--- src/rtl/uart_pkg.sv ---
// rtl/uart_pkg.sv - shared UART constants and receiver state encoding
package uart_pkg;

    localparam int   SamplesPerBitDefault = 16;
    localparam logic StartBit             = 1'b0;
    localparam logic StopBit              = 1'b1;
    localparam int   DataBits             = 8;

    typedef enum logic [2:0] {
        IDLE,
        START,
        DATA,
        STOP,
        WAIT_HIGH
    } rx_state_e;

endpackage

--- src/rtl/sync_2ff.sv ---
// rtl/sync_2ff.sv - generic two-flop synchronizer with selectable reset value
module sync_2ff #(
    parameter logic ResetVal = 1'b1
) (
    input  logic clk,
    input  logic rst,
    input  logic d,
    output logic q
);

    logic meta;

    always_ff @(posedge clk) begin
        if (rst) begin
            meta <= ResetVal;
            q    <= ResetVal;
        end else begin
            meta <= d;
            q    <= meta;
        end
    end

endmodule

--- src/rtl/uart_rx.sv ---
// rtl/uart_rx.sv - 8N1 UART receiver, oversampled by sample_trigger, held valid/ack output
module uart_rx
    import uart_pkg::*;
#(
    parameter int SamplesPerBit = SamplesPerBitDefault
) (
    input  logic                clk,
    input  logic                rst,
    input  logic                sample_trigger,
    input  logic                serial_data,
    input  logic                data_ack,
    output logic [DataBits-1:0] data,
    output logic                valid,
    output logic                overrun,
    output logic                framing_error,
    output logic                busy
);

    localparam int TickW = $clog2(SamplesPerBit + 1);
    localparam int BitW  = $clog2(DataBits);
    localparam logic [TickW-1:0] HalfTick = TickW'(SamplesPerBit / 2);
    localparam logic [TickW-1:0] FullTick = TickW'(SamplesPerBit);
    localparam logic [BitW-1:0]  LastBit  = BitW'(DataBits - 1);

    logic rx_s;

    sync_2ff #(.ResetVal(1'b1)) u_sync_rx (
        .clk (clk),
        .rst (rst),
        .d   (serial_data),
        .q   (rx_s)
    );

    rx_state_e            state_q, state_d;
    logic [TickW-1:0]     tick_q, tick_d, tick_inc;
    logic [BitW-1:0]      bit_q, bit_d;
    logic [DataBits-1:0]  shift_q, shift_d;
    logic [DataBits-1:0]  data_q, data_d;
    logic                 valid_q, valid_d;
    logic                 overrun_q, overrun_d;
    logic                 fe_q, fe_d;
    logic                 busy_q, busy_d;

    always_ff @(posedge clk) begin
        if (rst) begin
            state_q   <= IDLE;
            tick_q    <= '0;
            bit_q     <= '0;
            shift_q   <= '0;
            data_q    <= '0;
            valid_q   <= 1'b0;
            overrun_q <= 1'b0;
            fe_q      <= 1'b0;
            busy_q    <= 1'b0;
        end else begin
            state_q   <= state_d;
            tick_q    <= tick_d;
            bit_q     <= bit_d;
            shift_q   <= shift_d;
            data_q    <= data_d;
            valid_q   <= valid_d;
            overrun_q <= overrun_d;
            fe_q      <= fe_d;
            busy_q    <= busy_d;
        end
    end

    always_comb begin
        state_d   = state_q;
        tick_d    = tick_q;
        bit_d     = bit_q;
        shift_d   = shift_q;
        data_d    = data_q;
        valid_d   = valid_q;
        overrun_d = overrun_q;
        fe_d      = 1'b0;
        tick_inc  = tick_q + 1'b1;

        // Ack is applied first so a byte completing in the same cycle overrides it.
        if (data_ack) begin
            valid_d   = 1'b0;
            overrun_d = 1'b0;
        end

        if (sample_trigger) begin
            case (state_q)
                IDLE: begin
                    if (rx_s == StartBit) begin
                        state_d = START;
                        tick_d  = TickW'(1);
                    end
                end
                START: begin
                    if (tick_inc == HalfTick) begin
                        tick_d  = '0;
                        bit_d   = '0;
                        state_d = (rx_s == StartBit) ? DATA : IDLE;
                    end else begin
                        tick_d = tick_inc;
                    end
                end
                DATA: begin
                    if (tick_inc == FullTick) begin
                        tick_d         = '0;
                        shift_d[bit_q] = rx_s;
                        if (bit_q == LastBit) begin
                            bit_d   = '0;
                            state_d = STOP;
                        end else begin
                            bit_d = bit_q + 1'b1;
                        end
                    end else begin
                        tick_d = tick_inc;
                    end
                end
                STOP: begin
                    if (tick_inc == FullTick) begin
                        tick_d = '0;
                        if (rx_s == StopBit) begin
                            data_d    = shift_q;
                            valid_d   = 1'b1;
                            overrun_d = valid_q && !data_ack;
                            state_d   = IDLE;
                        end else begin
                            fe_d    = 1'b1;
                            state_d = WAIT_HIGH;
                        end
                    end else begin
                        tick_d = tick_inc;
                    end
                end
                WAIT_HIGH: begin
                    if (rx_s == StopBit) begin
                        state_d = IDLE;
                    end
                end
                default: begin
                    state_d = IDLE;
                    tick_d  = '0;
                    bit_d   = '0;
                end
            endcase
        end

        busy_d = (state_d != IDLE);
    end

    assign data          = data_q;
    assign valid         = valid_q;
    assign overrun       = overrun_q;
    assign framing_error = fe_q;
    assign busy          = busy_q;

endmodule

--- config.mk ---
export PLATFORM = asap7
export DESIGN_NAME = uart_rx
export DESIGN_NICKNAME = d
export VERILOG_FILES = /design/src/rtl/uart_pkg.sv /design/src/rtl/sync_2ff.sv /design/src/rtl/uart_rx.sv
export SDC_FILE = /design/constraint.sdc
export NUM_CORES = 1
export LEC_CHECK = 0
export ABC_AREA = 0
export BUFFER_PORTS_ARGS = -buffer_cell BUFx2_ASAP7_75t_R
export CAP_MARGIN = 20
export CORE_MARGIN = 1
export CORE_UTILIZATION = 62
export CORNER = BC
export DETAILED_ROUTE_END_ITERATION = 7
export MAX_ROUTING_LAYER = M5
export PLACE_DENSITY = 0.84
export SYNTH_ARGS = -nofsm -noshare
export SYNTH_HDL_FRONTEND = slang
export SYNTH_SLANG_ARGS = --single-unit
--- constraint.sdc ---
# times in ps, capacitances in fF
create_clock -name clk -period 557 [get_ports clk]
set_clock_uncertainty 10 [all_clocks]
set_input_delay 55.7 -clock clk [delete_from_list [all_inputs] [get_ports clk]]
set_output_delay 55.7 -clock clk [all_outputs]
set_load 1 [all_outputs]
Word-level counts from Yosys, hierarchy flattened
Cells that the tools add are included.

storage, ports and cells
  flip-flop bits (word level) = 33
  bits in latches = 0
  bits in writable memories = 0
  memory bits (read-only) = 0
  memories = 0

operators by class
  $add $sub $neg = 2
  $mul = 0
  divide/modulo/power cells = 0
  magnitude comparators = 2
  equality and inequality tests = 10
  shift-type cells = 0
  mux-type cells = 32
  bitwise logic cells = 5
  reductions and logical operators = 12

operators with widths
  cell                                                         count
  two-way mux 3 bit                                            11
  case mux 5 bit (4 select lines)                              1
  two-way mux 5 bit                                            3
  case mux 3 bit (5 select lines)                              1
  two-way mux 1 bit                                            12
  case mux 3 bit (3 select lines)                              1
  bitwise mux 8 bit                                            1
  AND reduction 4 bit                                          2
  equality test 3 x 2 -> 1 bit (second input constant)         2
  equality test 3 bit (second input constant)                  2
  != test 2 bit (second input constant)                        3
  AND reduction 3 bit                                          2
  adder 5 x 1 -> 5 bit (second input constant)                 1
  equality test 5 x 4 -> 1 bit (second input constant)         1
  equality test 5 bit (second input constant)                  1
  inverter 1 bit                                               5
  less-than comparator 3 x 4 -> 1 bit (second input constant)  1
  OR reduction 4 bit                                           1
  adder 3 x 1 -> 3 bit (second input constant)                 1
  demux 1 bit (select 3 bit)                                   1
  equality test 3 x 1 -> 1 bit (second input constant)         1
  >= comparator 3 x 1 -> 1 bit (second input constant)         1
  zero test 3 bit                                              1
  nonzero test 3 bit                                           1
  5 further kinds                                              6

Depth between registers and ports, before layout
Gate-level depths: netlist of the first run.

  word-level depth = 6
  mapped depth = 7

Cells and area by module
From an unflattened synthesis of the first run, not the netlist that was laid out.

unflattened totals
  cells, all modules = 193
  area, all modules = 24.582 sq um

by module, submodules not included
  module    times used  cells each  area each (sq um)  seq. area each (sq um)
  uart_rx   1           187         23.576             9.040
  sync_2ff  1           6           1.006              0.583

Worst setup path after synthesis of the first run
OpenSTA, ideal clock, no wires.

  path type = register to register
  start point = reg u_sync_rx.q
  end point = reg data_q[4] (netlist: data[4])
  setup time = 10.1 ps
  data arrival time = 178.7 ps
  data required time = 536.9 ps
  slack = 358.3 ps
  cell stages (with the launch flop) = 7
  period minus slack after synthesis = 198.7 ps
  cells stage by stage = DFFHQNx1 INVx1 AND5x1 AND3x4 BUFx3 NAND2x1 OA211x2

between the ends
  word-level cells in the longest chain between the ends = 1

ends and longest elaborated chain
  what                           RTL line        text
  start, declared                sync_2ff.sv:8   output logic q
  start signal, assigned         sync_2ff.sv:16  q <= ResetVal;
  start signal, assigned         sync_2ff.sv:19  q <= meta;
  AND reduction 4 bit (no line)  n/a
  end signal, assigned           uart_rx.sv:60   data_q <= data_d;
  end, declared                  uart_rx.sv:38   logic [DataBits-1:0] data_q, data_d;

No other way between the ends.
A chain may end at the register's enable or synchronous reset.

Final worst setup path of the first run
  start point = reg state_q[1]
  end point = reg bit_q[1]

between the ends
  word-level cells in the longest chain between the ends = 4

ends and longest elaborated chain
  what                                               RTL line       text
  start, declared                                    uart_rx.sv:34  rx_state_e state_q, state_d;
  start signal, assigned                             uart_rx.sv:56  state_q <= state_d;
  equality test 3 bit, or another cell as far along  uart_rx.sv:86  case (state_q)
  OR reduction 3 bit (no line)                       n/a
  inverter 1 bit (no line)                           n/a
  AND reduction 4 bit (no line)                      n/a
  end signal, assigned                               uart_rx.sv:58  bit_q <= bit_d;
  end, declared                                      uart_rx.sv:36  logic [BitW-1:0] bit_q, bit_d;

Parallel ways exist; a longest one is shown, timed or not.

==> results of run 1 <==
worst max-delay path: stages, from the launching register on:
cell and delay (ps):
DFFHQNx1_ASAP7_75t_R 56, INVx1_ASAP7_75t_R 22, AND3x1_ASAP7_75t_R 44, AND3x1_ASAP7_75t_R 34, AND2x2_ASAP7_75t_R 19, AO32x1_ASAP7_75t_R 18
routing by layer:
| layer | GRT usage [%] | vias up | wire, um |
|---|---|---|---|
| M2 | 17.4 | 884 | 155 |
| M5 | 3.14 | 0 | 13 |
| M3 | 15.4 | 96 | 206 |
| M1 | - | 701 | - |
| M6 | - | 0 | 0 |
| M7 | - | - | 0 |
| M4 | 3.11 | 14 | 35 |
cell usage in the layout (no fill, tap or decap), drive strengths merged, types with 3 or more instances in the layout:
cell,synthesis,routed
INV,31,31
NOR2,4,4
AOI21,4,4
AO21,6,6
OR3,7,7
DFFHQN,33,33
BUF,11,24
AND3,10,10
AND4,6,6
OA211,16,16
OAI21,3,3
AND2,6,6
OA21,11,11
AO32,3,3
OR4,6,6
AOI211,4,4
AND5,5,5
NAND2,18,18
power by group:
part           internal, W  switching (W)
clock            0.0000327      0.0000301
sequential       0.0000901     0.00000183
combinational   0.00000536     0.00000801
total             0.000128      0.0000399
worst max-delay path by stage:
| stage | start | endpoint | slack [ps] |
|---|---|---|---|
| after floorplan | u_sync_rx.q | data[4] | 358 |
| after global placement | rst | bit_q[2] | 330 |
| after detailed placement | rst | bit_q[2] | 328 |
| after CTS | state_q[1] | bit_q[1] | 344 |
| after global routing | state_q[1] | bit_q[1] | 336 |
| final | state_q[1] | bit_q[1] | 342 |
registers in the layout (all words and copies together), names as in the netlist, 3 cells and up:
name / count
shift_q: 8
tick_q: 5
bit_q: 3
state_q: 3
data: 8
cells by family (layout without fill, tap and decap cells):
kind of cell / after synthesis / after routing / share of synthesized area [%]
buf+inv: 42 / 55 / 9.61
simple gates: 67 / 67 / 27.0
compound gates: 50 / 50 / 24.3
flops: 33 / 33 / 39.1
per-stage QoR:
stage | utilization (%) | setup slack [ps] | hold WS (ps) | area [um^2]
after global placement | 67.1 | 330 | 20.7 | 26.1
after CTS | 69.2 | 344 | 18.8 | 26.9
final | 69.2 | 342 | 19.3 | 26.9
after floorplan | - | 358 | 20.4 | 24.6
after detailed placement | 67.1 | 328 | 20.7 | 26.1
after global routing | 69.2 | 336 | 16.8 | 26.9
cell type report:
cell class / count / area share [%]
Clock buffer: 8 / 3.09
Inverter: 31 / 5.04
Multi-Input combinational cell: 117 / 46.8
Sequential cell: 33 / 35.8
Tap cell: 46 / 4.98
Timing Repair Buffer: 16 / 4.33
==> summary by stage, run 1 <==
Run
Across the run, the number of max-cap violations was 0.

Drt
The first-pass iteration count of the detailed router is 2. For this run, design rule violations remaining after detail routing come to 0. The final wirelength is 412 um. The detailed-route via count is 1,695. The routed length per instance is 1.64 um.

The average vias per placed instance is 6.75. The number of DRC markers in iteration 0 is 60. The count of nets left with antenna violations once routing finished came out at 0.

Setup path
The startpoint identified for the worst register-to-register timing path is state_q[1]. Along the worst path, the maximum fanout reaches 11. STA classifies the critical path startpoint as a flop. The category of the most critical setup path is reg2reg. The category of the worst setup path capture point is a flop.

For the worst setup path, the data required time is 576 ps. The arrival time at the worst endpoint is 234 ps. The number of cell instances on the worst register-to-register path is 5. The worst reg-to-reg setup slack is 342 ps. The endpoint identified for the worst register-to-register timing path is bit_q[1].

Pwr
In this run the power density over the cells is 6240 nW/um^2. The static leakage is 16.5 nW. The maximum VDD drop is 1.60 mV.

The overall power after layout is 0.000168 W.

Layout
The area used by multi-input combinational logic is 12.6 um^2. Compared with the post-synthesis result, the final layout area differs by 9.49%. Summing all flip-flop and latch instances after layout gives 9.62 um^2. The number of nets in the layout is 209. The finished layout holds 251 standard cells, fillers aside. The fraction of layout instances using a drive strength above 1 is 32.7%. The repair_antennas step left the layout with diodes totalling 0. The count of filler cells inserted in the layout is 190.

Yosys
In the synthesized netlist the dominant register cell turns out to be DFFHQNx1_ASAP7_75t_R. The number of nets produced by synthesis is 197. After synthesis, the most frequently instantiated cells are DFFHQNx1_ASAP7_75t_R (33), INVx1_ASAP7_75t_R (31), NAND2x1_ASAP7_75t_R (17), OA211x2_ASAP7_75t_R (16), OA21x2_ASAP7_75t_R (11). For this run, the number of Yosys warnings is 1. A synthesized cell averages 0.128 um^2. The synthesized instance count is 192.

Sequential cells were found to cover 39.1% of the synthesized design area. After synthesis the netlist holds a flip-flop and latch count of 33. The most frequent cell after synthesis is DFFHQNx1_ASAP7_75t_R.

Ranked by total cell area, the synthesized netlist is headed by DFFHQNx1_ASAP7_75t_R (39%), OA211x2_ASAP7_75t_R (7.6%), NAND2x1_ASAP7_75t_R (6.0%), INVx1_ASAP7_75t_R (5.5%), OA21x2_ASAP7_75t_R (4.6%). The synthesized design devotes to its leading area cell type 39.1% of total area. The synthesized netlist occupies a cell area of 24.6 um^2.

The fraction of registers with async set/reset is 0%. After synthesis, the netlist uses 30 different library cells. DFFHQNx1_ASAP7_75t_R takes more of the synthesized area than any other cell.

Floorplanning
The floorplan step set the die height to 8.30 um. After floorplanning, the core was divided into 23 placement rows. The floorplan die width is 8.30 um. The die covers 68.8 um^2.

The I/O pin count is 17. The initial core utilization is 63.2%. The core outline area is 38.9 um^2.

Hold path
The worst hold path terminates at u_sync_rx.meta. In this run the most critical hold path is launched from serial_data. The depth of the worst hold-timing path is 2. The type of the most critical hold path is in2reg.

Global routing
The first global-routing pass estimated 691 um of wire. The largest net degree at the start of global routing is 26. The number of global-route vias before repair was 1,579.

In the global route stage, overall resource usage came out at 10.4%. The total overflow left after global routing is 0.

STA
The worst path needs 215 ps of the cycle, external delays included. The measured slew at the worst slew-check pin is 113 ps. The summed negative setup slack over all endpoints is 0 ps. The number of setup violations in the final report is 0. The number of slew-limit violations in the final report is 0.

Setup repair after global routing left no endpoint under its margin. The tightest slew margin relative to the limit is 64.7%. The part of the cycle the worst path needs is 38.5%.

The highest achievable clock rate is 4660 MHz. The hold violation total from the final report is 0.

Placed design
After legalization and detailed placement, the total HPWL measured 310 um. The weighted congestion reported at the end of routability-driven placement is 0.535. The number of placed cells counting well taps is 243.

During placement, the flow inserted port buffers numbering 16.

CTS
The total number of clock tree sinks is 33. The CTS root buffer is BUFx2_ASAP7_75t_R. Clock latency on the worst-skew pair, taken at its later pin, is 38 ps. For this design, the CTS-stage hold fixing added 0 buffers.

The number of buffers created by CTS is 5. The setup fix buffers added after clock tree synthesis is 0. The number of buffers on the longest clock path is 2. The H-tree generated during clock tree synthesis spans 2 levels. TritonCTS built the clock tree. The quantity of gates resized following cts is 0. The clock-pin slew on the worst setup and hold paths is 22 ps.

Status
The flow ran to the end, and the final reports show no timing, DRC or antenna violations.
Note: power is estimated with default switching activity, not from simulation.
==> run 2, diff against run 1 <==
CORE_UTILIZATION = 53   (was 62)
PLACE_DENSITY = 0.77   (was 0.84)
clock period = 190 ps   (was 557 ps; I/O delays follow)
==> summary by stage, run 2 (synthesis results as in run 1) <==
Status
Outcome: complete, no violations (unchanged).

STA
The part of the cycle the worst path needs is 99.8% (was 38.5%). The highest achievable clock rate is 5270 MHz (was 4660 MHz). The number of setup violations in the final report is 0 (unchanged). The tightest slew margin relative to the limit is 75.3% (was 64.7%). The minimum clock period came to 190 ps (was 215 ps). The number of slew-limit violations in the final report is 0 (unchanged). The hold violation total from the final report is 0 (unchanged). Unrepaired setup endpoints after global routing: yes (was no). The measured slew at the worst slew-check pin was 79.0 ps (was 113 ps). The summed negative setup slack over all endpoints was 0 ps (unchanged).

Floorplanning
The core outline area is 43.7 um^2 (was 38.9 um^2). The floorplan row count was 24 (was 23). The die footprint is 77.6 um^2 (was 68.8 um^2).

The floorplan die width is 8.81 um (was 8.30 um). The die boundary height was 8.81 um (was 8.30 um). The I/O pin count was 17 (unchanged).

The initial core utilization is 56.2% (was 63.2%).

CTS
The CTS tree is built (unchanged). The H-tree level count is 2 (unchanged). The total number of clock tree sinks is 33 (unchanged). The setup fix buffers added after clock tree synthesis is 0 (unchanged). The CTS root buffer is BUFx2_ASAP7_75t_R (unchanged). The number of buffers created by CTS is 5 (unchanged).

The clock insertion delay at the later pin of the skew report was 38 ps (about the same). The number of buffers on the longest clock path is 2 (unchanged). The clock-pin slew on the worst setup and hold paths is 25 ps (was 22 ps).

Setup path
The arrival time at the worst endpoint is 210 ps (was 234 ps). The maximum fanout along the worst path was 6 (was 11). The number of cell instances on the worst register-to-register path came to 5 (unchanged).

Cell breakdown of the critical path: OR3x2 > OR4x1 > OR4x1 > NAND2x2 > OR3x2 (was INVx1 > AND3x1 > AND3x1 > AND2x2 > AO32x1). The largest incremental delay on the critical path was 54 ps (was 56 ps). The startpoint kind of the worst setup timing path is a flop (unchanged). The data required time of the worst path came to 210 ps (was 576 ps). The category of the worst setup path capture point is a flop (unchanged). The category of the most critical setup path is reg2reg (unchanged). The cell with the biggest individual delay on the critical path is DFFHQNx2_ASAP7_75t_R (was DFFHQNx1_ASAP7_75t_R).

Layout
The area used by multi-input combinational logic came to 12.6 um^2 (about the same). The signed area change from the synthesized netlist to the final layout is 17.9% (was 9.49%). Commonest cells after routing, fill and taps aside: DFFHQNx1_ASAP7_75t_R (30), INVx1_ASAP7_75t_R (29), BUFx2_ASAP7_75t_R (26), BUFx3_ASAP7_75t_R (19), NAND2x1_ASAP7_75t_R (17) (was DFFHQNx1_ASAP7_75t_R (33), INVx1_ASAP7_75t_R (31), BUFx2_ASAP7_75t_R (21), NAND2x1_ASAP7_75t_R (17), OA211x2_ASAP7_75t_R (16)). The utilization after layout is 66.2% (was 69.2%). The number of nets in the layout came to 233 (was 209). The area taken by flip-flops and latches is 9.67 um^2 (was 9.62 um^2). The most common library cell in the layout ignoring fill and taps is DFFHQNx1_ASAP7_75t_R (unchanged).

The count of antenna diodes in the layout is 0 (unchanged). The count of filler cells inserted in the layout is 222 (was 190). The fraction of layout instances using a drive strength above 1 is 42.8% (was 32.7%).

Hold path
The depth of the worst hold-timing path came to 4 (was 2). The type of the most critical hold path is in2reg (unchanged).

Drt
The final wirelength is 446 um (was 412 um). The DRC violation count after routing came to 0 (unchanged). The first-pass iteration count of the detailed router is 3 (was 2).

The routed length per instance is 1.61 um (was 1.64 um). The detailed-route via count came to 1,801 (was 1,695). The number of DRC markers in iteration 0 was 39 (was 60). The remaining number of nets flagged by the antenna check after routing is 0 (unchanged). The average vias per placed instance was 6.50 (was 6.75).

Global routing
The largest net degree at the start of global routing came to 16 (was 26). The number of global-route vias before repair is 1,716 (was 1,579). The overflow left after global routing was 0 (unchanged). The wire length of the first global-routing pass is 759 um (was 691 um). The overall global routing resource usage came to 9.89% (was 10.4%).

Placed design
The weighted congestion reported at the end of routability-driven placement is 0.534 (was 0.535). The placed wire-length estimate was 348 um (was 310 um). The number of buffer cells added on primary ports is 16 (unchanged).

Pwr
The power spent charging and discharging nets is 0.000123 W (was 0.0000399 W). The sequential share of power is 57.1% (was 54.7%). The part of the power in combinational logic is 11.2% (was 8.0%). The maximum VDD drop is 3.88 mV (was 1.60 mV). The cell-internal power was 0.000347 W (was 0.000128 W). The cell area power density was 16,200 nW/um^2 (was 6240 nW/um^2). The proportion of total power due to net switching is 26.2% (was 23.7%). The static leakage is 19.0 nW (was 16.5 nW). The clock share of power is 31.6% (was 37.3%).

Run
The total of max-cap violations is 0 (unchanged).
-- run 2: changes by cell type in the layout (fill, tap and decap cells not counted), sizes merged --
cell,delta
BUF,+23
INV,+1
-- run 2: repair_timing --
item / CTS / global route
endpoints found under the setup margin: 1 / 6
gates resized for setup: 1 / 3
endpoints found under the hold margin: 8 / 0
hold buffers: 4 / 0
pin swaps: 0 / 3
-- run 2: power groups by stage --
stage | sequential, W | combinational [W] | clock (W)
finish | 0.000269 | 0.0000528 | 0.000149
CTS | 0.000268 | 0.0000525 | 0.000150
detailed placement | 0.000279 | 0.0000506 | 0
floorplan | 0.000278 | 0.0000400 | 0
global route | 0.000269 | 0.0000552 | 0.000157
global placement | 0.000279 | 0.0000495 | 0
-- run 2: through the flow --
step           instance area, um^2  cells  hold slack, ps  setup slack [ps]  total power [W]
2_1_floorplan                 24.6    192            13.6            0.0532         0.000318
3_3_place_gp                  28.0    265            22.4             0.831         0.000328
3_5_place_dp                  28.0    265            22.1             -2.18         0.000329
4_1_cts                       28.9    277            2.95             0.466         0.000471
5_1_grt                       29.0    277            3.37             -4.32         0.000481
6_report                      29.0    277            3.63             0.372         0.000470
-- run 2: path summary, 6_finish.rpt --
| path | from | endpoint | slack [ps] |
|---|---|---|---|
| worst max-delay path | tick_q[1] | busy | 0.4 |
| worst min-delay path | data_ack | valid | 4 |
| worst max register to register | tick_q[1] | busy | 0.4 |
| worst min register to register | u_sync_rx.meta | u_sync_rx.q | 23 |
-- run 2: layer usage --
metal | GRT usage, % | wire length (um)
M5 | 1.89 | 8
M2 | 16.6 | 172
M4 | 2.45 | 35
M3 | 15.7 | 229
M6 | - | 0
M7 | - | 0
-- run 2: cell type report --
cell class	count	share of cell area [%]
multi-input combinational	117	43.6
sequential	33	33.4
timing repair buffer	40	11.3
tap	48	4.83
inverter	31	4.78
clock buffer	7	1.91
clock inverter	1	0.252
-- run 2: critical path: cells and delay by family, from the launching register on --
family / cells / cell delay [ps]
flops: 1 / 54
simple gates: 5 / 116
==> run 3, diff against run 2 <==
CORE_UTILIZATION = 59   (was 53)
PLACE_DENSITY = 0.81   (was 0.77)
clock period = 200 ps   (was 190 ps; I/O delays follow)
==> summary by stage, run 3 (synthesis results as in run 1) <==
Status
Outcome: complete, no violations (unchanged).

CTS
The number of buffers on the longest clock path was 2 (unchanged). The CTS tree is built (unchanged). The setup fix buffers added after clock tree synthesis is 0 (unchanged). The clock-pin slew on the worst setup and hold paths was 23 ps (was 25 ps). The H-tree level count is 2 (unchanged). The CTS root buffer was BUFx2_ASAP7_75t_R (unchanged). The clock insertion delay at the later pin of the skew report is 38 ps (about the same).

The number of buffers created by CTS came to 5 (unchanged). The total number of clock tree sinks is 33 (unchanged).

Floorplanning
The floorplan row count was 23 (was 24). The core outline area is 39.9 um^2 (was 43.7 um^2). The initial core utilization came to 61.6% (was 56.2%). The floorplan die width is 8.45 um (was 8.81 um). The die boundary height is 8.45 um (was 8.81 um).

The die footprint is 71.5 um^2 (was 77.6 um^2). The I/O pin count was 17 (unchanged).

Drt
The first-pass iteration count of the detailed router is 2 (was 3). The average vias per placed instance is 6.65 (was 6.50). The highest routed metal layer is M5 (unchanged). The remaining number of nets flagged by the antenna check after routing is 0 (unchanged).

The routed length on M3 was 223 um (was 229 um). The routed length per instance came to 1.61 um (about the same). The detailed-routing wirelength on M2 is 168 um (was 172 um). The DRC violation count after routing is 0 (unchanged).

The amount of wire on M4 after detailed routing was 32 um (was 35 um). The number of DRC markers in iteration 0 is 20 (was 39). The final wirelength was 436 um (was 446 um). The detailed-route via count came to 1,796 (was 1,801).

Placed design
The placed wire-length estimate was 336 um (was 348 um). The placement-stage worst setup slack is 5.30 ps (was -2.18 ps). The weighted congestion reported at the end of routability-driven placement is 0.572 (was 0.534). The number of buffer cells added on primary ports is 16 (unchanged).

STA
The tightest slew margin relative to the limit is 79.0% (was 75.3%). The part of the cycle the worst path needs came to 98.1% (was 99.8%). The final critical-path setup slack was 3.79 ps (was 0.372 ps).

The measured slew at the worst slew-check pin was 67.2 ps (was 79.0 ps). The highest achievable clock rate is 5100 MHz (was 5270 MHz). The hold violation total from the final report came to 0 (unchanged).

The summed negative setup slack over all endpoints is 0 ps (unchanged). The number of slew-limit violations in the final report is 0 (unchanged). The worst slack on hold paths is 4.12 ps (was 3.63 ps). The minimum clock period came to 196 ps (was 190 ps). Unrepaired setup endpoints after global routing: no (was yes).

The number of setup violations in the final report is 0 (unchanged).

Setup path
The data required time of the worst path is 216 ps (was 210 ps). The arrival time at the worst endpoint came to 212 ps (was 210 ps). The category of the worst setup path capture point is a flop (unchanged). The startpoint kind of the worst setup timing path is a flop (unchanged). Cell breakdown of the critical path: OR3x2 > OR4x1 > BUFx3 > OR4x2 > AOI211x1 (was OR3x2 > OR4x1 > OR4x1 > NAND2x2 > OR3x2). The category of the most critical setup path is reg2reg (unchanged). The largest incremental delay on the critical path came to 54 ps (about the same). The maximum fanout along the worst path is 6 (unchanged). The cell with the biggest individual delay on the critical path is DFFHQNx1_ASAP7_75t_R (was DFFHQNx2_ASAP7_75t_R).

Layout
The fraction of layout instances using a drive strength above 1 is 38.8% (was 42.8%). The count of filler cells inserted in the layout is 231 (was 222). Commonest cells after routing, fill and taps aside: DFFHQNx1_ASAP7_75t_R (32), INVx1_ASAP7_75t_R (31), BUFx2_ASAP7_75t_R (26), NAND2x1_ASAP7_75t_R (17), OA211x2_ASAP7_75t_R (16) (was DFFHQNx1_ASAP7_75t_R (30), INVx1_ASAP7_75t_R (29), BUFx2_ASAP7_75t_R (26), BUFx3_ASAP7_75t_R (19), NAND2x1_ASAP7_75t_R (17)). The signed area change from the synthesized netlist to the final layout is 15.5% (was 17.9%). The most common library cell in the layout ignoring fill and taps is DFFHQNx1_ASAP7_75t_R (unchanged). The number of nets in the layout is 228 (was 233). The count of antenna diodes in the layout is 0 (unchanged).

Hold path
The type of the most critical hold path is in2reg (unchanged).

Pwr
The static leakage was 18.3 nW (was 19.0 nW). The overall power after layout is 0.000443 W (was 0.000470 W). The maximum VDD drop is 5.72 mV (was 3.88 mV). The cell area power density is 15,600 nW/um^2 (was 16,200 nW/um^2).

Global routing
The number of global-route vias before repair is 1,676 (was 1,716). The wire length of the first global-routing pass is 728 um (was 759 um). The overall global routing resource usage is 10.7% (was 9.89%). The largest net degree at the start of global routing came to 14 (was 16). The overflow left after global routing is 0 (unchanged).

Run
The total of max-cap violations is 0 (unchanged).
==> run 3: cell count changes in the layout (fill, tap and decap cells not counted), sizes merged <==
cell,previous run,this run
BUF,47,42
==> run 3: worst max-delay path: cells and delay by family, from the launching register on <==
| kind | cells | cell delay (ps) |
|---|---|---|
| flip-flops | 1 | 54 |
| AND/OR/NAND/NOR | 3 | 92 |
| AO/OA/AOI/OAI | 1 | 11 |
| buffers and inverters | 1 | 16 |
==> run 3: per-layer routing <==
metal | track usage, % | vias to the layer above
M1 | - | 739
M2 | 17.5 | 949
M3 | 16.9 | 94
M4 | 2.64 | 14
M5 | 2.71 | 0
M6 | - | 0
M7 | - | -
==> run 3: final cells by class <==
class | count | area (um^2) | area share [%]
multi-input combinational | 117 | 12.6 | 44.4
sequential | 33 | 9.64 | 33.9
timing repair buffer | 35 | 2.83 | 9.96
inverter | 31 | 1.36 | 4.78
tap | 46 | 1.34 | 4.73
clock buffer | 7 | 0.554 | 1.95
clock inverter | 1 | 0.0729 | 0.257
==> run 3: path summary, 6_finish.rpt <==
path             startpoint     endpoint  slack [ps]  cells after the start
min reg2reg  u_sync_rx.meta  u_sync_rx.q          19                      1
max reg2reg       tick_q[1]   shift_q[6]           4                      5
min                data_ack        valid           4                      4
max               tick_q[1]   shift_q[6]           4                      5
==> run 3: metrics by stage <==
stage | instances | instance area (um^2) | utilization (%)
after floorplan | 192 | 24.6 | -
after global placement | 258 | 27.5 | 68.8
after detailed placement | 258 | 27.5 | 68.8
after CTS | 270 | 28.4 | 71.1
after global routing | 270 | 28.4 | 71.1
final | 270 | 28.4 | 71.1
==> run 3: power by group <==
part / internal (W) / switching (W)
Sequential: 0.000251 / 0.00000394
Combinational: 0.0000212 / 0.0000256
Clock: 0.0000546 / 0.0000861
==> run 3: what timing repair did <==
action	in CTS	in global routing
hold buffers	4	0
endpoints found under the setup margin	0	2
hold endpoints to repair	8	0
gates resized for setup	0	1
